The PDK used here is ASAP7 with modified .lib files: the timing, capacitance and power values were changed, while the .lef, .gds and wire RC files are unchanged. All results below are for the modified .lib, and differ from what the original PDK gives.

**src/rtl/vcb_pkg.sv**
```systemverilog
// Shared constants and helpers for the vcb counter family.
package vcb_pkg;

    localparam logic DIR_UP   = 1'b1;
    localparam logic DIR_DOWN = 1'b0;

    // Default geometry used by the board top.
    localparam int unsigned     VCB_DEFAULT_W   = 4;
    localparam longint unsigned VCB_DEFAULT_MOD = 16;

    // Wide enough for W=32 with MOD=2^32.
    function automatic logic [32:0] vcb_clamp(input logic [32:0] value, input logic [32:0] mod_val);
        return (value < mod_val) ? value : (mod_val - 33'd1);
    endfunction

endpackage

```
**src/rtl/vcb_mod_counter.sv**
```systemverilog
// Parametrised modulo-MOD up/down counter with load, sticky overflow and TC/CEO cascade.
// Optional saturating mode: define VCB_MOD_COUNTER_SAT_EN.
module vcb_mod_counter
    import vcb_pkg::*;
#(
    parameter int unsigned     W   = VCB_DEFAULT_W,
    parameter longint unsigned MOD = VCB_DEFAULT_MOD
) (
    input  logic         clk,
    input  logic         rst_n,
    input  logic         ce,
    input  logic         R,
    input  logic         up,
    input  logic         load,
    input  logic [W-1:0] D,
    output logic [W-1:0] Q,
    output logic         TC,
    output logic         CEO,
    output logic         OVF
);

    generate
        if (W == 0 || W > 32 || MOD < 2 || MOD > (64'd1 << W)) begin : g_bad_param
            $error("vcb_mod_counter: illegal W/MOD combination");
        end
    endgenerate

    // Terminal value held one bit wider so MOD = 2^W is representable.
    localparam logic [W:0]   MOD_M1 = (W+1)'(MOD - 64'd1);
    localparam logic [W-1:0] ONE    = {{(W-1){1'b0}}, 1'b1};

    logic [W-1:0] q_reg, q_next;
    logic         ovf_reg, ovf_next;
    logic         at_top, at_bottom;

    assign at_top    = ({1'b0, q_reg} == MOD_M1);
    assign at_bottom = (q_reg == '0);

    always_comb begin
        q_next   = q_reg;
        ovf_next = ovf_reg;
        if (R) begin
            q_next   = '0;
            ovf_next = 1'b0;
        end else if (load) begin
            q_next = W'(vcb_clamp(33'(D), 33'(MOD)));
        end else if (ce) begin
            if (up == DIR_UP) begin
                if (at_top) begin
`ifdef VCB_MOD_COUNTER_SAT_EN
                    q_next = q_reg;
`else
                    q_next = '0;
`endif
                    ovf_next = 1'b1;
                end else begin
                    q_next = q_reg + ONE;
                end
            end else begin
                if (at_bottom) begin
`ifdef VCB_MOD_COUNTER_SAT_EN
                    q_next = q_reg;
`else
                    q_next = MOD_M1[W-1:0];
`endif
                    ovf_next = 1'b1;
                end else begin
                    q_next = q_reg - ONE;
                end
            end
        end
    end

    always_ff @(posedge clk or negedge rst_n) begin
        if (!rst_n) begin
            q_reg   <= '0;
            ovf_reg <= 1'b0;
        end else begin
            q_reg   <= q_next;
            ovf_reg <= ovf_next;
        end
    end

    assign Q   = q_reg;
    assign OVF = ovf_reg;
    assign TC  = (up & at_top) | (~up & at_bottom);
    assign CEO = ce & TC;

endmodule
```
**config.mk**
```make
export PLATFORM = asap7
export DESIGN_NAME = vcb_mod_counter
export DESIGN_NICKNAME = d
export VERILOG_FILES = /design/src/rtl/vcb_pkg.sv /design/src/rtl/vcb_mod_counter.sv
export SDC_FILE = /design/constraint.sdc
export NUM_CORES = 1
export LEC_CHECK = 0
export ABC_AREA = 0
export BUFFER_PORTS_ARGS = -buffer_cell BUFx2_ASAP7_75t_R
export CAP_MARGIN = 20
export CORE_AREA = 1 1 5.1 5.3
export CORNER = TC
export DETAILED_ROUTE_END_ITERATION = 8
export DIE_AREA = 0 0 6.1 6.3
export PLACE_DENSITY = 0.73
export SLEW_MARGIN = 30
export SYNTH_ARGS = -nofsm -noshare
export SYNTH_HDL_FRONTEND = slang
export SYNTH_SLANG_ARGS = --single-unit
export TC_NLDM_LIB_FILES = /design/modified/asap7sc7p5t_AO_RVT_TT_nldm_211120.lib /design/modified/asap7sc7p5t_INVBUF_RVT_TT_nldm_220122.lib /design/modified/asap7sc7p5t_OA_RVT_TT_nldm_211120.lib /design/modified/asap7sc7p5t_SIMPLE_RVT_TT_nldm_211120.lib /design/modified/asap7sc7p5t_SEQ_RVT_TT_nldm_220123.lib
```
**constraint.sdc**
```tcl
# times in ps, capacitances in fF
create_clock -name clk -period 270 [get_ports clk]
set_input_delay 54 -clock clk [delete_from_list [all_inputs] [get_ports clk]]
set_output_delay 54 -clock clk [all_outputs]
set_load 10 [all_outputs]
```
**asap7_excerpts/config.mk**
```make
# Some lines of asap7/config.mk
# The design's config.mk overrides what is set with ?=.
export DONT_USE_CELLS          = *x1p*_ASAP7* *xp*_ASAP7*
export DONT_USE_CELLS          += SDF* ICG*
export MIN_ROUTING_LAYER       ?= M2
export MIN_CLK_ROUTING_LAYER   ?= M4
export MAX_ROUTING_LAYER       ?= M7
```
**asap7_excerpts/tech.lef**
```lef
# Some lines of asap7/lef/asap7_tech_1x_201209.lef
LAYER M1
  TYPE ROUTING ;
  DIRECTION VERTICAL ;
  PITCH 0.036 ;
  WIDTH 0.018 ;
END M1
LAYER M2
  TYPE ROUTING ;
  DIRECTION HORIZONTAL ;
  WIDTH 0.018 ;
  PITCH 0.045 0.036 ;
END M2
LAYER M3
  TYPE ROUTING ;
  DIRECTION VERTICAL ;
  PITCH 0.036 ;
  WIDTH 0.018 ;
END M3
LAYER M4
  TYPE ROUTING ;
  DIRECTION HORIZONTAL ;
  PITCH 0.048 ;
  WIDTH 0.024 ;
END M4
LAYER M5
  TYPE ROUTING ;
  DIRECTION VERTICAL ;
  PITCH 0.048 ;
  WIDTH 0.024 ;
END M5
LAYER M6
  TYPE ROUTING ;
  DIRECTION HORIZONTAL ;
  PITCH 0.064 ;
  WIDTH 0.032 ;
END M6
LAYER M7
  TYPE ROUTING ;
  DIRECTION VERTICAL ;
  PITCH 0.064 ;
  WIDTH 0.032 ;
  TYPE ROUTING ;
  DIRECTION VERTICAL ;
END M7
# Some lines of asap7/lef/asap7sc7p5t_28_R_1x_220121a.lef
SITE asap7sc7p5t
  CLASS CORE ;
  SIZE 0.054 BY 0.270 ;
END asap7sc7p5t
```
**asap7_excerpts/setRC.tcl**
```tcl
# Some lines of asap7/setRC.tcl
# Resistance in kohm and capacitance in fF, per um of wire. Final timing uses extracted values instead.
set_layer_rc -layer M2 -resistance 4.62311E-02 -capacitance 1.84542E-01
set_layer_rc -layer M3 -resistance 3.63251E-02 -capacitance 1.53955E-01
set_layer_rc -layer M4 -resistance 2.03083E-02 -capacitance 1.89434E-01
set_layer_rc -layer M5 -resistance 1.93005E-02 -capacitance 1.71593E-01
set_layer_rc -layer M6 -resistance 1.18619E-02 -capacitance 1.76146E-01
set_layer_rc -layer M7 -resistance 1.25311E-02 -capacitance 1.47030E-01
set_wire_rc -signal -resistance 3.23151E-02 -capacitance 1.73323E-01
set_wire_rc -clock -resistance 5.13971E-02 -capacitance 1.44549E-01
```
**asap7_excerpts/modified/cells.lib**
```liberty
/* modified .lib: these are not the original PDK's values */
/* An excerpt, not the whole library; the values are the modified ones that the flow read. Cells:
   for some kinds of gate, the type with the most total area after synthesis of run 1. It also
   covers part of the worst setup path after layout of run 1. Delay tables are given for some arcs
   of that path, cut to the rows and columns near its slews and loads. Further tables are examples,
   with their first few index points only. All files have the units and conditions of the first.
   Everything else is left out. */
/* /design/modified/asap7sc7p5t_AO_RVT_TT_nldm_211120.lib (modified) */
library (asap7sc7p5t_AO_RVT_TT_nldm_211120) {
  delay_model : table_lookup;
  capacitive_load_unit (1,ff);
  leakage_power_unit : "1pW";
  time_unit : "1ps";
  voltage_unit : "1V";
  nom_voltage : 0.7;
  lu_table_template (delay_template_7x7_x1) {
    variable_1 : input_net_transition;
    variable_2 : total_output_net_capacitance;
  }
  cell (AO21x1_ASAP7_75t_R) {
    area : 0.08748;
    pin (Y) {
      direction : output;
      function : "(A1 * A2) + (B)";
      timing () {
        related_pin : "A1";
        timing_sense : positive_unate;
        timing_type : combinational;
        cell_rise (delay_template_7x7_x1) {
          index_1 ("20, 40");
          index_2 ("1.44, 2.88");
          values ( \
            "24.7039, 31.0731", \
            "28.1632, 34.6411" \
          );
        }
      }
    }
    pin (A1) {
      direction : input;
      capacitance : 0.494862;
      rise_capacitance : 0.494862;
      fall_capacitance : 0.487256;
    }
    pin (A2) {
      direction : input;
      capacitance : 0.507318;
      rise_capacitance : 0.507318;
      fall_capacitance : 0.506953;
    }
    pin (B) {
      direction : input;
      capacitance : 0.507956;
      rise_capacitance : 0.502414;
      fall_capacitance : 0.507956;
    }
  }
  cell (AO32x1_ASAP7_75t_R) {
    area : 0.11664;
    leakage_power () {
      value : 66.6109;
    }
    pin (Y) {
      direction : output;
      function : "(A1 * A2 * A3) + (B1 * B2)";
    }
    pin (A1) {
      direction : input;
      capacitance : 0.447135;
      rise_capacitance : 0.443675;
      fall_capacitance : 0.447135;
    }
    pin (A2) {
      direction : input;
      capacitance : 0.371016;
      rise_capacitance : 0.371016;
      fall_capacitance : 0.367732;
    }
    pin (A3) {
      direction : input;
      capacitance : 0.414141;
      rise_capacitance : 0.414141;
      fall_capacitance : 0.410335;
    }
    pin (B1) {
      direction : input;
      capacitance : 0.394315;
      rise_capacitance : 0.394315;
      fall_capacitance : 0.394303;
    }
    pin (B2) {
      direction : input;
      capacitance : 0.357008;
      rise_capacitance : 0.357008;
      fall_capacitance : 0.351972;
    }
  }
}
/* /design/modified/asap7sc7p5t_INVBUF_RVT_TT_nldm_220122.lib (modified) */
library (asap7sc7p5t_INVBUF_RVT_TT_nldm_211120) {
  lu_table_template (delay_template_7x7_x1) {
    variable_1 : input_net_transition;
    variable_2 : total_output_net_capacitance;
  }
  cell (BUFx12f_ASAP7_75t_R) {
    area : 0.26244;
    pin (Y) {
      direction : output;
      function : "A";
      timing () {
        related_pin : "A";
        timing_sense : positive_unate;
        timing_type : combinational;
        cell_rise (delay_template_7x7_x1) {
          index_1 ("5, 10, 20");
          index_2 ("5.76, 11.52, 23.04");
          values ( \
            "18.8309, 22.0412, 27.6172", \
            "21.0316, 24.2383, 29.8201", \
            "25.0406, 28.2318, 33.8177" \
          );
        }
      }
    }
    pin (A) {
      direction : input;
      capacitance : 1.7103;
      rise_capacitance : 1.7103;
      fall_capacitance : 1.70923;
    }
  }
  cell (BUFx6f_ASAP7_75t_R) {
    area : 0.1458;
    leakage_power () {
      value : 368.345;
    }
    pin (Y) {
      direction : output;
      function : "A";
    }
    pin (A) {
      direction : input;
      capacitance : 0.878095;
      rise_capacitance : 0.877234;
      fall_capacitance : 0.878095;
    }
  }
  cell (INVx1_ASAP7_75t_R) {
    area : 0.04374;
    leakage_power () {
      value : 34.2764;
    }
    pin (Y) {
      direction : output;
      function : "!A";
    }
    pin (A) {
      direction : input;
      capacitance : 0.564134;
      rise_capacitance : 0.564134;
      fall_capacitance : 0.563879;
    }
  }
  cell (INVx3_ASAP7_75t_R) {
    area : 0.0729;
    pin (Y) {
      direction : output;
      function : "!A";
      timing () {
        related_pin : "A";
        timing_sense : negative_unate;
        timing_type : combinational;
        cell_rise (delay_template_7x7_x1) {
          index_1 ("10, 20, 40");
          index_2 ("1.44, 2.88");
          values ( \
            "7.19429, 9.30291", \
            "9.55151, 12.3609", \
            "12.7117, 16.7408" \
          );
        }
      }
    }
    pin (A) {
      direction : input;
      capacitance : 1.60784;
      rise_capacitance : 1.60682;
      fall_capacitance : 1.60784;
    }
  }
}
/* /design/modified/asap7sc7p5t_OA_RVT_TT_nldm_211120.lib (modified) */
library (asap7sc7p5t_OA_RVT_TT_nldm_211120) {
  lu_table_template (delay_template_7x7_x1) {
    variable_1 : input_net_transition;
    variable_2 : total_output_net_capacitance;
  }
  power_lut_template (power_template_7x7_x1) {
    variable_1 : input_transition_time;
    variable_2 : total_output_net_capacitance;
  }
  cell (OA21x2_ASAP7_75t_R) {
    area : 0.10206;
    leakage_power () {
      value : 110.25;
    }
    pin (Y) {
      direction : output;
      function : "(A1 * B) + (A2 * B)";
      timing () {
        related_pin : "A1";
        timing_sense : positive_unate;
        timing_type : combinational;
        cell_rise (delay_template_7x7_x1) {
          index_1 ("5, 10, 20");
          index_2 ("1.44, 2.88, 5.76");
          values ( \
            "27.7661, 32.6208, 41.0469", \
            "29.7681, 34.6195, 43.0352", \
            "34.1257, 38.9034, 47.3339" \
          );
        }
      }
      internal_power () {
        related_pin : "B";
        when : "(!A1 * A2)";
        rise_power (power_template_7x7_x1) {
          index_1 ("5, 10, 20");
          index_2 ("1.44, 2.88, 5.76");
          values ( \
            "0.101263, 0.106156, 0.111121", \
            "0.0991041, 0.10385, 0.108942", \
            "0.0966644, 0.0988616, 0.104392" \
          );
        }
      }
    }
    pin (A1) {
      direction : input;
      capacitance : 0.571325;
      rise_capacitance : 0.563559;
      fall_capacitance : 0.571325;
    }
    pin (A2) {
      direction : input;
      capacitance : 0.602438;
      rise_capacitance : 0.601442;
      fall_capacitance : 0.602438;
    }
    pin (B) {
      direction : input;
      capacitance : 0.589834;
      rise_capacitance : 0.589834;
      fall_capacitance : 0.582064;
    }
  }
}
/* /design/modified/asap7sc7p5t_SIMPLE_RVT_TT_nldm_211120.lib (modified) */
library (asap7sc7p5t_SIMPLE_RVT_TT_nldm_211120) {
  lu_table_template (delay_template_7x7_x1) {
    variable_1 : input_net_transition;
    variable_2 : total_output_net_capacitance;
  }
  power_lut_template (power_template_7x7_x1) {
    variable_1 : input_transition_time;
    variable_2 : total_output_net_capacitance;
  }
  cell (AND2x4_ASAP7_75t_R) {
    area : 0.1458;
    pin (Y) {
      direction : output;
      function : "(A * B)";
      timing () {
        related_pin : "A";
        timing_sense : positive_unate;
        timing_type : combinational;
        cell_rise (delay_template_7x7_x1) {
          index_1 ("20, 40, 80");
          index_2 ("2.88, 5.76, 11.52");
          values ( \
            "32.2316, 37.3596, 46.3459", \
            "37.5704, 42.8597, 51.9343", \
            "45.2809, 50.6452, 59.8795" \
          );
        }
      }
    }
    pin (A) {
      direction : input;
      capacitance : 1.00236;
      rise_capacitance : 1.00236;
      fall_capacitance : 0.980137;
    }
    pin (B) {
      direction : input;
      capacitance : 0.966689;
      rise_capacitance : 0.965741;
      fall_capacitance : 0.966689;
    }
  }
  cell (AND4x2_ASAP7_75t_R) {
    area : 0.11664;
    leakage_power () {
      value : 100.388;
    }
    pin (Y) {
      direction : output;
      function : "(A * B * C * D)";
      internal_power () {
        related_pin : "D";
        rise_power (power_template_7x7_x1) {
          index_1 ("5, 10");
          index_2 ("1.44, 2.88, 5.76");
          values ( \
            "0.155754, 0.159712, 0.165374", \
            "0.153754, 0.156597, 0.162927" \
          );
        }
      }
    }
    pin (A) {
      direction : input;
      capacitance : 0.58222;
      rise_capacitance : 0.581271;
      fall_capacitance : 0.58222;
    }
    pin (B) {
      direction : input;
      capacitance : 0.540132;
      rise_capacitance : 0.540132;
      fall_capacitance : 0.529418;
    }
    pin (C) {
      direction : input;
      capacitance : 0.537709;
      rise_capacitance : 0.537709;
      fall_capacitance : 0.525705;
    }
    pin (D) {
      direction : input;
      capacitance : 0.5545;
      rise_capacitance : 0.5545;
      fall_capacitance : 0.542065;
    }
  }
  cell (NOR3x1_ASAP7_75t_R) {
    area : 0.16038;
    leakage_power () {
      value : 67.4539;
    }
    pin (Y) {
      direction : output;
      function : "(!A * !B * !C)";
      timing () {
        related_pin : "A";
        timing_sense : negative_unate;
        timing_type : combinational;
        cell_rise (delay_template_7x7_x1) {
          index_1 ("5, 10, 20");
          index_2 ("0.72, 1.44");
          values ( \
            "9.52988, 12.6371", \
            "10.9305, 14.1239", \
            "13.4232, 17.0956" \
          );
        }
      }
    }
    pin (A) {
      direction : input;
      capacitance : 1.06583;
      rise_capacitance : 1.06583;
      fall_capacitance : 1.06334;
    }
    pin (B) {
      direction : input;
      capacitance : 1.03535;
      rise_capacitance : 0.993846;
      fall_capacitance : 1.03535;
    }
    pin (C) {
      direction : input;
      capacitance : 1.00051;
      rise_capacitance : 0.954626;
      fall_capacitance : 1.00051;
    }
  }
  cell (OR3x1_ASAP7_75t_R) {
    area : 0.08748;
    leakage_power () {
      value : 64.2112;
    }
    pin (Y) {
      direction : output;
      function : "(A) + (B) + (C)";
      timing () {
        related_pin : "A";
        timing_sense : positive_unate;
        timing_type : combinational;
        cell_rise (delay_template_7x7_x1) {
          index_1 ("5, 10, 20");
          index_2 ("0.72, 1.44");
          values ( \
            "21.5536, 26.5113", \
            "24.2682, 29.2165", \
            "28.9257, 33.886" \
          );
        }
      }
    }
    pin (A) {
      direction : input;
      capacitance : 0.514613;
      rise_capacitance : 0.514613;
      fall_capacitance : 0.512788;
    }
    pin (B) {
      direction : input;
      capacitance : 0.481164;
      rise_capacitance : 0.471316;
      fall_capacitance : 0.481164;
    }
    pin (C) {
      direction : input;
      capacitance : 0.481413;
      rise_capacitance : 0.470647;
      fall_capacitance : 0.481413;
    }
  }
  cell (TIEHIx1_ASAP7_75t_R) {
    area : 0.04374;
    leakage_power () {
      value : 0.359502;
    }
    pin (H) {
      direction : output;
      function : "1";
    }
  }
  cell (XNOR2x1_ASAP7_75t_R) {
    area : 0.17496;
    leakage_power () {
      value : 206.79;
    }
    pin (Y) {
      direction : output;
      function : "(A * B) + (!A * !B)";
      timing () {
        related_pin : "A";
        timing_sense : positive_unate;
        timing_type : combinational;
        when : "B";
        cell_rise (delay_template_7x7_x1) {
          index_1 ("5, 10, 20");
          index_2 ("0.72, 1.44");
          values ( \
            "28.5905, 31.8135", \
            "30.7197, 33.801", \
            "35.3629, 38.4288" \
          );
        }
      }
    }
    pin (A) {
      direction : input;
      capacitance : 1.35241;
      rise_capacitance : 1.32286;
      fall_capacitance : 1.35241;
    }
    pin (B) {
      direction : input;
      capacitance : 1.34955;
      rise_capacitance : 1.33984;
      fall_capacitance : 1.34955;
    }
  }
}
/* /design/modified/asap7sc7p5t_SEQ_RVT_TT_nldm_220123.lib (modified) */
library (asap7sc7p5t_SEQ_RVT_TT_nldm_220123) {
  lu_table_template (delay_template_7x7) {
    variable_1 : input_net_transition;
    variable_2 : total_output_net_capacitance;
  }
  power_lut_template (passive_power_template_7x1) {
    variable_1 : input_transition_time;
  }
  cell (DFFASRHQNx1_ASAP7_75t_R) {
    area : 0.37908;
    leakage_power () {
      value : 155.82;
    }
    pin (QN) {
      direction : output;
      function : "IQN";
      timing () {
        related_pin : "CLK";
        timing_sense : non_unate;
        timing_type : rising_edge;
        cell_fall (delay_template_7x7) {
          index_1 ("5, 10, 20");
          index_2 ("0.72, 1.44");
          values ( \
            "74.2891, 82.5489", \
            "76.7195, 84.9982", \
            "81.487, 89.768" \
          );
        }
      }
    }
    pin (CLK) {
      direction : input;
      capacitance : 0.370319;
      rise_capacitance : 0.370319;
      fall_capacitance : 0.368877;
      internal_power () {
        when : "(!D * !RESETN * !SETN * !QN)";
        rise_power (passive_power_template_7x1) {
          index_1 ("5, 10");
          values ( \
            "0.160208, 0.158465" \
          );
        }
      }
    }
    pin (D) {
      direction : input;
      capacitance : 0.449343;
      rise_capacitance : 0.449343;
      fall_capacitance : 0.447004;
    }
    pin (RESETN) {
      direction : input;
      capacitance : 0.591832;
      rise_capacitance : 0.591832;
      fall_capacitance : 0.589859;
    }
    pin (SETN) {
      direction : input;
      capacitance : 0.86356;
      rise_capacitance : 0.861792;
      fall_capacitance : 0.86356;
    }
    ff (IQN,IQNN) {
      clear : "!SETN";
      clocked_on : "CLK";
      next_state : "!D";
      preset : "!RESETN";
    }
  }
}
```
(results with the modified .lib)
======== Cells and area after synthesis of run 1, for the excerpt's cell types ========
cells by type
  cell             number  area (sq um)
  DFFASRHQNx1      5       1.895
  AND4x2           4       0.467
  OA21x2           4       0.408
  OR3x1            4       0.350
  NOR3x1           2       0.321
  BUFx6f           2       0.292
  BUFx12f          1       0.262
  INVx1            6       0.262
  AO32x1           2       0.233
  AO21x1           2       0.175
  XNOR2x1          1       0.175
  INVx3            1       0.073
  TIEHIx1          1       0.044
  other types (9)  16      1.575
  all cells        51      6.532

======== Worst setup path after layout of run 1, arc by arc ========
With extracted wires. A load is pins plus wire; the timer also models wire resistance, so a delay can differ from the table's value at that load.
start of the path
  kind .................................... register to output
  clock arrival at the launching flip-flop .. 43.2 ps
arcs
  cell         timing arc  edge in and out  input wire delay (ps)  input transition (ps)  load (fF)  cell delay (ps)  arrival at the output (ps)
  DFFASRHQNx1  CLK->QN     rise->fall       0.0                    12.9                   1.23       83.9             127.1
  BUFx6f       A->Y        fall->fall       0.1                    36.3                   4.78       34.1             161.4
  INVx3        A->Y        fall->rise       0.6                    14.2                   1.83       8.8              170.8
  AND4x2       B->Y        rise->rise       0.2                    9.5                    1.76       51.9             222.8
  AO21x1       A1->Y       rise->rise       0.1                    26.0                   2.07       28.4             251.4
  AND2x4       A->Y        rise->rise       0.2                    24.4                   1.94       31.6             283.3
  BUFx12f      A->Y        rise->rise       0.2                    14.9                   10.13      25.1             308.6
at the end point
  data arrival time ....................... 309.3 ps
  data required time ...................... 216.0 ps
  slack ................................... -93.3 ps

(results with the modified .lib)
==> results_dict.tcl, run 1 <==
set metrics [dict create \
    status "finished with violations" \
    violations "setup timing" \
    start_util 0.398 \
    synth_compound_area_frac 0.125 \
    slew_headroom 0.770 \
    wl_per_cell_um 1.58 \
    intPower_uw 36.3 \
    max-vdd-ir-drop_mv 1.40 \
    p_comb_frac 0.600 \
    multi_input_area_um2 3.47 \
    cp-startpoint "Q[1]$_DFFE_PN0P_" \
    die_w_um 6.10 \
    holdWs_ps 12.8 \
    post-dp-hpwl_um 115 \
    grtUsagem2 0.0941 \
    grt.overflow.total 0 \
    worstSetupStartpointType "flop" \
    ios 17 \
    place_ws_ps -68.9 \
    rsz0062_at_grt "yes" \
    rows 15 \
    m3_usage 0.118 \
    power_uw 68.3 \
    ant_nets 0 \
    endpoint_kind "output port" \
    power-per-cell-area_nw_per_um2 5890 \
    fmax_mhz 2750 \
    grt_util_m4 0.0401 \
    hp-class "in -> async" \
    fillers 84 \
    grt_pass1_vias 583 \
    ys_ff_latch 5 \
    total_leakage_power_nw 10.2 \
    synth_area_leaders "DFFASRHQNx1 (29%), AND4x2 (7.1%), AND2x2 (6.7%)" \
    synth_warnings 1 \
    die-area_um2 38.4 \
    cts_max_level 1 \
    worstSetupEndpoint "CEO" \
    clk_pin_slew_worst_paths_ps 14 \
    setup_viol 6 \
    synth_comb_area_leader "simple AND/OR/NAND/NOR gates" \
    dpl_cell_area_um2 9.20 \
    critPathArrivalTime_ps 309 \
    grt.busiest_layer "M3" \
    fin_skew_ps 1.71 \
    r2r_end "Q[1]$_DFFE_PN0P_" \
    synth_xor_area_frac 0.0759 \
    seq_area_um2 1.90 \
    clockBufferDepth 2 \
    core_area_um2 16.4 \
    drt-total-wl_um 182 \
    seq_area_frac_synth 0.290 \
    cts_tree "done" \
    routabilityCongestion 0.474 \
    drive_gt1_frac 0.635 \
    drt_pass1_iterations 2 \
    netlist_area_um2 6.53 \
    drv_slew 0 \
    fin_util 0.707 \
    cts_inserted_buffers 3 \
    cp_data_required_time_ps 216 \
    insertion_delay_ps 44 \
    synth-adder-area-share 0 \
    grt_use_total 0.0561 \
    route.detailed.drc 0 \
    clock-sinks 5 \
    rr_startpoint "Q[0]$_DFFE_PN0P_" \
    fin_nets 96 \
    place_inst 103 \
    stdcell_area_um2 11.6 \
    drtIter0Drc 1 \
    p_seq_frac 0.169 \
    r2r_cells 6 \
    setup_slack_ps -93.3 \
    vias_per_cell 5.11 \
    ff2ff_setup_slack_ps -41 \
    num_antenna_cells 0 \
    yosysUniqueCellTypes 22 \
    pwr-share-clk 0.230 \
    p_switching_uw 32.0 \
    vias 588 \
    final.period_utilization 1.35 \
    yosysTopAreaCell "DFFASRHQNx1" \
    synthSimpleGateAreaFrac 0.313 \
    instances_no_fill 115 \
    portBuffers 16 \
    area_growth_syn_to_layout_pct 77.5 \
    path_max_fanout 5 \
    swShare 0.468 \
    die_y_um 6.30 \
    fin_setup_tns_ps -257 \
    syn_area_per_cell_um2 0.128 \
    drv_cap 0 \
    critPathKind "reg -> out" \
    grt_max_degree 9 \
    fin_crit_ps 363 \
    final_hold_viol_count 0 \
    grt_pass1_wl_um 251 \
    cts-root-buf "BUFx2" \
    worstMarginPinSlew_ps 73.4 \
    synth_top_area_frac 0.290 \
    synth_cells 51 \
]
sequential cells by signal, indices dropped and copies added, names as in the netlist:
| name | count |
|---|---|
| OVF | 1 |
| Q | 4 |
worst max-delay path, cell delays in order (launching register included):
cell and delay, ps:
DFFASRHQNx1 84, BUFx6f 34, INVx3 9, AND4x2 52, AO21x1 28, AND2x4 32, BUFx12f 25
power groups by stage:
stage | combinational (mW) | sequential, mW | clock [mW]
6_report | 0.0410 | 0.0116 | 0.0157
5_1_grt | 0.0424 | 0.0116 | 0.0175
4_1_cts | 0.0366 | 0.0116 | 0.0160
3_5_place_dp | 0.0314 | 0.0118 | 0
3_3_place_gp | 0.0312 | 0.0117 | 0
2_1_floorplan | 0.0243 | 0.0121 | 0
kinds of logic after synthesis:
family,count (synthesis)
AO/OA/AOI/OAI,8
XOR/XNOR,3
buffers and inverters,14
flip-flops,5
other,1
AND/OR/NAND/NOR,20
placed cells by master, fill, tap and decap left out:
cell and count:
AND2x2 3, AND2x4 2, AND3x1 3, AND4x2 4
AND5x1 1, AO21x1 2, AO32x1 2, BUFx12f 5
BUFx2 15, BUFx3 1, BUFx6f 14, DFFASRHQNx1 5
INVx1 5, INVx3 2, INVx4 1, INVx8 1
NOR2x1 1, NOR3x1 2, OA21x2 4, OR3x1 4
TIEHIx1 5, XNOR2x1 1, XNOR2x2 1, XOR2x2 1
synth_stat cells, drive strengths merged:
cell,number
NOR2,1
TIEHI,1
AND4,4
AO21,2
AO32,2
XOR2,1
AND2,5
NOR3,2
INV,9
OA21,4
AND5,1
BUF,5
OR3,4
XNOR2,2
DFFASRHQN,5
AND3,3
routing by layer:
metal / part of all wire / wire (um)
M7: 0 / 0
M6: 0 / 0
M5: 0.022 / 4
M4: 0.12 / 22
M3: 0.56 / 102
M2: 0.29 / 52
worst min path at each step:
| stage | start | to | slack (ps) |
|---|---|---|---|
| floorplan | rst_n | OVF$_DFFE_PN0P_ | 24 |
| global placement | rst_n | OVF$_DFFE_PN0P_ | 43 |
| detailed placement | rst_n | OVF$_DFFE_PN0P_ | 43 |
| CTS | rst_n | OVF$_DFFE_PN0P_ | 13 |
| global route | rst_n | OVF$_DFFE_PN0P_ | 11 |
| finish | rst_n | OVF$_DFFE_PN0P_ | 13 |
layout make-up:
type | count | share of cell area
Timing Repair Buffer | 31 | 0.366
Multi-Input combinational cell | 31 | 0.299
Sequential cell | 5 | 0.164
Tap cell | 30 | 0.0755
Inverter | 9 | 0.0516
Clock buffer | 4 | 0.0252
Tie cell | 5 | 0.0189
timing repair:
item / CTS / global route
hold endpoints to repair: 5 / 0
endpoints found under the setup margin: 8 / 10
setup buffers: 4 / 3
pin swaps: 3 / 0
gates resized for setup: 15 / 9
hold buffers: 1 / 0
No activity file was read; power rests on OpenSTA's default activity.
==> run 2, diff against run 1 <==
--- a/config.mk
+++ b/config.mk
@@ -13,7 +13,7 @@
 export DETAILED_ROUTE_END_ITERATION = 8
 export DIE_AREA = 0 0 6.1 6.3
 export PLACE_DENSITY = 0.73
-export SLEW_MARGIN = 30
+export SKIP_CTS_REPAIR_TIMING = 1
 export SYNTH_ARGS = -nofsm -noshare
 export SYNTH_HDL_FRONTEND = slang
 export SYNTH_SLANG_ARGS = --single-unit
(results with the modified .lib)
==> results_dict.tcl, run 2 (synthesized netlist as in run 1, its figures left out) <==
set metrics [dict create \
    route.detailed.drc 0 \
    drive_gt1_frac 0.639 \
    critPathArrivalTime_ps 312 \
    power-per-cell-area_nw_per_um2 6030 \
    status "finished with violations" \
    cts-root-buf "BUFx2" \
    portBuffers 16 \
    fin_nets 94 \
    grt_util_m4 0.0356 \
    stdcell_area_um2 11.3 \
    drv_slew 0 \
    m3_usage 0.0976 \
    max-vdd-ir-drop_mv 1.38 \
    cts_tree "done" \
    slew_headroom 0.781 \
    worstMarginPinSlew_ps 70.1 \
    grtUsagem2 0.0889 \
    fin_util 0.690 \
    cts_inserted_buffers 3 \
    cts_max_level 1 \
    ios 17 \
    critPathBufInv 3 \
    num_antenna_cells 0 \
    r2r_cells 6 \
    critPathMaxStageDelay_ps 86 \
    clockBufferDepth 2 \
    violations "setup timing" \
    setup_slack_ps -95.6 \
    area_growth_syn_to_layout_pct 73.2 \
    fin_crit_ps 366 \
    insertion_delay_ps 44 \
    final_hold_viol_count 0 \
    cpLargestDelayFamily "flip-flops" \
    start_util 0.398 \
    grt.overflow.total 0 \
    final_cell_mix "BUFx2 (15), BUFx6f (12)" \
    r2r_end "Q[1]$_DFFE_PN0P_" \
    hp-class "in -> async" \
    fin_skew_ps 2.06 \
    die_w_um 6.10 \
    wl_per_cell_um 1.48 \
    fillers 80 \
    die-area_um2 38.4 \
    fin_setup_tns_ps -249 \
    fmax_mhz 2740 \
    drt_pass1_iterations 3 \
    routabilityCongestion 0.474 \
    cp_slowest_cell "DFFASRHQNx1" \
    grt_max_degree 9 \
    ff2ff_setup_slack_ps -39 \
    drt-total-wl_um 167 \
    largest_reg_flops 4 \
    grt_pass1_wl_um 226 \
    final_common_cell "BUFx2" \
    endpoint_kind "output port" \
    drv_cap 0 \
    grt_use_total 0.0499 \
    grt_pass1_vias 543 \
    drtIter0Drc 3 \
    holdWs_ps 12.9 \
    rr_startpoint "Q[0]$_DFFE_PN0P_" \
    rsz0062_at_grt "yes" \
    die_y_um 6.30 \
    vias_per_cell 4.92 \
    dpl_cell_area_um2 9.20 \
    cp_data_required_time_ps 216 \
    ant_nets 0 \
    path_max_fanout 5 \
    clock-sinks 5 \
    seq_area_um2 1.90 \
    post-dp-hpwl_um 115 \
    path_cells "BUFx6f -> INVx3 -> AND4x2 -> AO21x2 -> AND2x4 -> BUFx12f" \
    critPathKind "reg -> out" \
    worstSetupStartpointType "flop" \
    final.period_utilization 1.35 \
    clk_pin_slew_worst_paths_ps 15 \
    grt.busiest_layer "M3" \
    multi_input_area_um2 3.48 \
    rows 15 \
    core_area_um2 16.4 \
    total_leakage_power_nw 9.63 \
    vias 556 \
    setup_viol 7 \
]
-- run 2: cell type report --
class | count | area share
repair buffers | 29 | 0.349
tie cells | 5 | 0.0193
clock buffers | 4 | 0.0258
flip-flops and latches | 5 | 0.168
well taps | 30 | 0.0773
multi-input cells | 31 | 0.308
inverters | 9 | 0.0528
-- run 2: report_power, final --
part           switching (mW)  internal [mW]
registers             0.00133         0.0102
clock network         0.00827        0.00810
logic                  0.0226         0.0177
total                  0.0322         0.0360
-- run 2: worst max-delay path by stage --
stage                     end  cells after the start              from  slack (ps)
after detailed placement  CEO                      6  Q[1]$_DFFE_PN0P_         -69
after floorplan           CEO                      5  Q[1]$_DFFE_PN0P_         -91
after CTS                 CEO                      6  Q[1]$_DFFE_PN0P_        -119
after global routing      CEO                      6  Q[1]$_DFFE_PN0P_        -107
final                     CEO                      6  Q[1]$_DFFE_PN0P_         -96
after global placement    CEO                      6  Q[0]$_DFFE_PN0P_         -62
-- run 2: metal layers --
metal / up-vias / wire length, um
M4: 7 / 19
M5: 0 / 4
M7: - / 0
M1: 226 / -
M6: 0 / 0
M3: 26 / 89
M2: 297 / 54
-- run 2: worst register-to-register path, delay by kind of cell, from the launching register on --
family	cells	stage delay [ps]
XOR/XNOR	2	82
flip-flops	1	81
buffers and inverters	2	60
AO/OA/AOI/OAI	1	33
AND/OR/NAND/NOR	1	30
-- run 2: stage by stage --
stage	setup slack, ps	power, mW	cells
global placement	-62.1	0.0429	103
CTS	-119	0.0592	107
global route	-107	0.0712	113
detailed placement	-68.9	0.0432	103
floorplan	-90.8	0.0364	55
finish	-95.6	0.0682	113
==> run 3, diff against run 2 <==
--- a/config.mk
+++ b/config.mk
@@ -12,7 +12,7 @@
 export CORNER = TC
 export DETAILED_ROUTE_END_ITERATION = 8
 export DIE_AREA = 0 0 6.1 6.3
-export PLACE_DENSITY = 0.73
+export PLACE_DENSITY = 0.66
 export SKIP_CTS_REPAIR_TIMING = 1
 export SYNTH_ARGS = -nofsm -noshare
 export SYNTH_HDL_FRONTEND = slang
(results with the modified .lib)
==> results_dict.tcl, run 3 (synthesized netlist as in run 1, its figures left out) <==
set metrics [dict create \
    drtIter0Drc 3 \
    final_common_cell "BUFx2" \
    num_antenna_cells 0 \
    rsz0062_at_grt "yes" \
    critPathMaxStageDelay_ps 81 \
    hp-class "in -> async" \
    die-area_um2 38.4 \
    cts_tree "done" \
    fillers 107 \
    place_ws_ps -64.7 \
    final.period_utilization 1.35 \
    clockBufferDepth 2 \
    fin_setup_tns_ps -224 \
    final_hold_viol_count 0 \
    grt_pass1_wl_um 214 \
    worstSetupStartpointType "flop" \
    ant_nets 0 \
    grt_max_degree 9 \
    cts_inserted_buffers 3 \
    ios 17 \
    route.detailed.drc 0 \
    critPathArrivalTime_ps 311 \
    largest_reg_flops 4 \
    start_util 0.398 \
    drt-total-wl_um 140 \
    insertion_delay_ps 42 \
    grt_pass1_vias 520 \
    path_cells "BUFx6f -> INVx8 -> AND4x2 -> AO21x1 -> AND2x4 -> BUFx12f" \
    grt_use_total 0.0449 \
    r2r_cells 5 \
    critPathKind "reg -> out" \
    slew_headroom 0.799 \
    cp_slowest_cell "DFFASRHQNx1" \
    setup_viol 5 \
    cts_max_level 1 \
    fin_util 0.649 \
    cts-root-buf "BUFx2" \
    setup_slack_ps -94.6 \
    violations "setup timing" \
    fin_crit_ps 365 \
    drive_gt1_frac 0.605 \
    power-per-cell-area_nw_per_um2 5910 \
    drt_pass1_iterations 3 \
    fin_nets 92 \
    rows 15 \
    vias 538 \
    clk_pin_slew_worst_paths_ps 13 \
    routabilityCongestion 0.469 \
    total_leakage_power_nw 8.47 \
    post-dp-hpwl_um 110 \
    path_max_fanout 6 \
    fmax_mhz 2740 \
    status "finished with violations" \
    cp_data_required_time_ps 216 \
    instances_no_fill 111 \
    place_inst 103 \
    core_area_um2 16.4 \
    final_cell_mix "BUFx2 (17), BUFx6f (11), INVx1 (6), DFFASRHQNx1 (5), TIEHIx1 (5)" \
    critPathBufInv 3 \
    die_w_um 6.10 \
    drv_cap 0 \
    die_y_um 6.30 \
    portBuffers 16 \
    fin_skew_ps 0.948 \
    max-vdd-ir-drop_mv 1.35 \
    drv_slew 0 \
    wl_per_cell_um 1.26 \
    area_growth_syn_to_layout_pct 62.9 \
    cpLargestDelayFamily "simple AND/OR/NAND/NOR gates" \
    vias_per_cell 4.85 \
    cp.depth 6 \
    clock-sinks 5 \
    worstMarginPinSlew_ps 64.2 \
    grt.overflow.total 0 \
    endpoint_kind "output port" \
]
-- run 3: per-stage QoR --
step | power (mW) | hold slack, ps | cell area, um2
after floorplan | 0.0364 | 23.9 | 6.81
after global routing | 0.0657 | 13.5 | 10.6
after detailed placement | 0.0432 | 43.0 | 9.20
after global placement | 0.0431 | 42.9 | 9.20
final | 0.0629 | 14.0 | 10.6
after CTS | 0.0586 | -5.63 | 9.49
-- run 3: final timing paths --
check | startpoint | endpoint | slack (ps)
min | rst_n | OVF$_DFFE_PN0P_ | 14
max | Q[0]$_DFFE_PN0P_ | CEO | -95
max reg2reg | Q[0]$_DFFE_PN0P_ | Q[1]$_DFFE_PN0P_ | -20
max in group asynchronous | rst_n | Q[1]$_DFFE_PN0P_ | 237
min in group clk | ce | OVF$_DFFE_PN0P_ | 50
min reg2reg | OVF$_DFFE_PN0P_ | OVF$_DFFE_PN0P_ | 87
-- run 3: metal layers --
layer | wire length, um | GRT usage | vias to the layer above
M1 | - | - | 222
M5 | 3 | 0.0131 | 0
M6 | 0 | 0 | 0
M7 | 0 | 0 | -
M4 | 16 | 0.0333 | 5
M3 | 71 | 0.0879 | 21
M2 | 48 | 0.0867 | 290
-- run 3: cell type report --
| class | count | area (um2) | area share |
|---|---|---|---|
| clock buffer | 4 | 0.292 | 0.0274 |
| inverter | 9 | 0.554 | 0.0521 |
| multi-input combinational | 31 | 3.47 | 0.326 |
| sequential | 5 | 1.90 | 0.178 |
| tap | 30 | 0.875 | 0.0822 |
| tie | 5 | 0.219 | 0.0205 |
| timing repair buffer | 27 | 3.34 | 0.314 |
-- run 3: worst register-to-register path: cells and delay by family (launching register included) --
family / cells / stage delay, ps
buffers and inverters: 1 / 35
DFF: 1 / 81
AOI/OAI and AO/OA: 1 / 33
xor gates and xnor gates: 2 / 88
and+or+nand+nor: 1 / 29
-- run 3: power by group --
part	leakage, nW	switching [mW]	internal [mW]
clock network	0.246	0.00725	0.00808
registers	0.421	0.00125	0.0102
logic	7.81	0.0212	0.0149
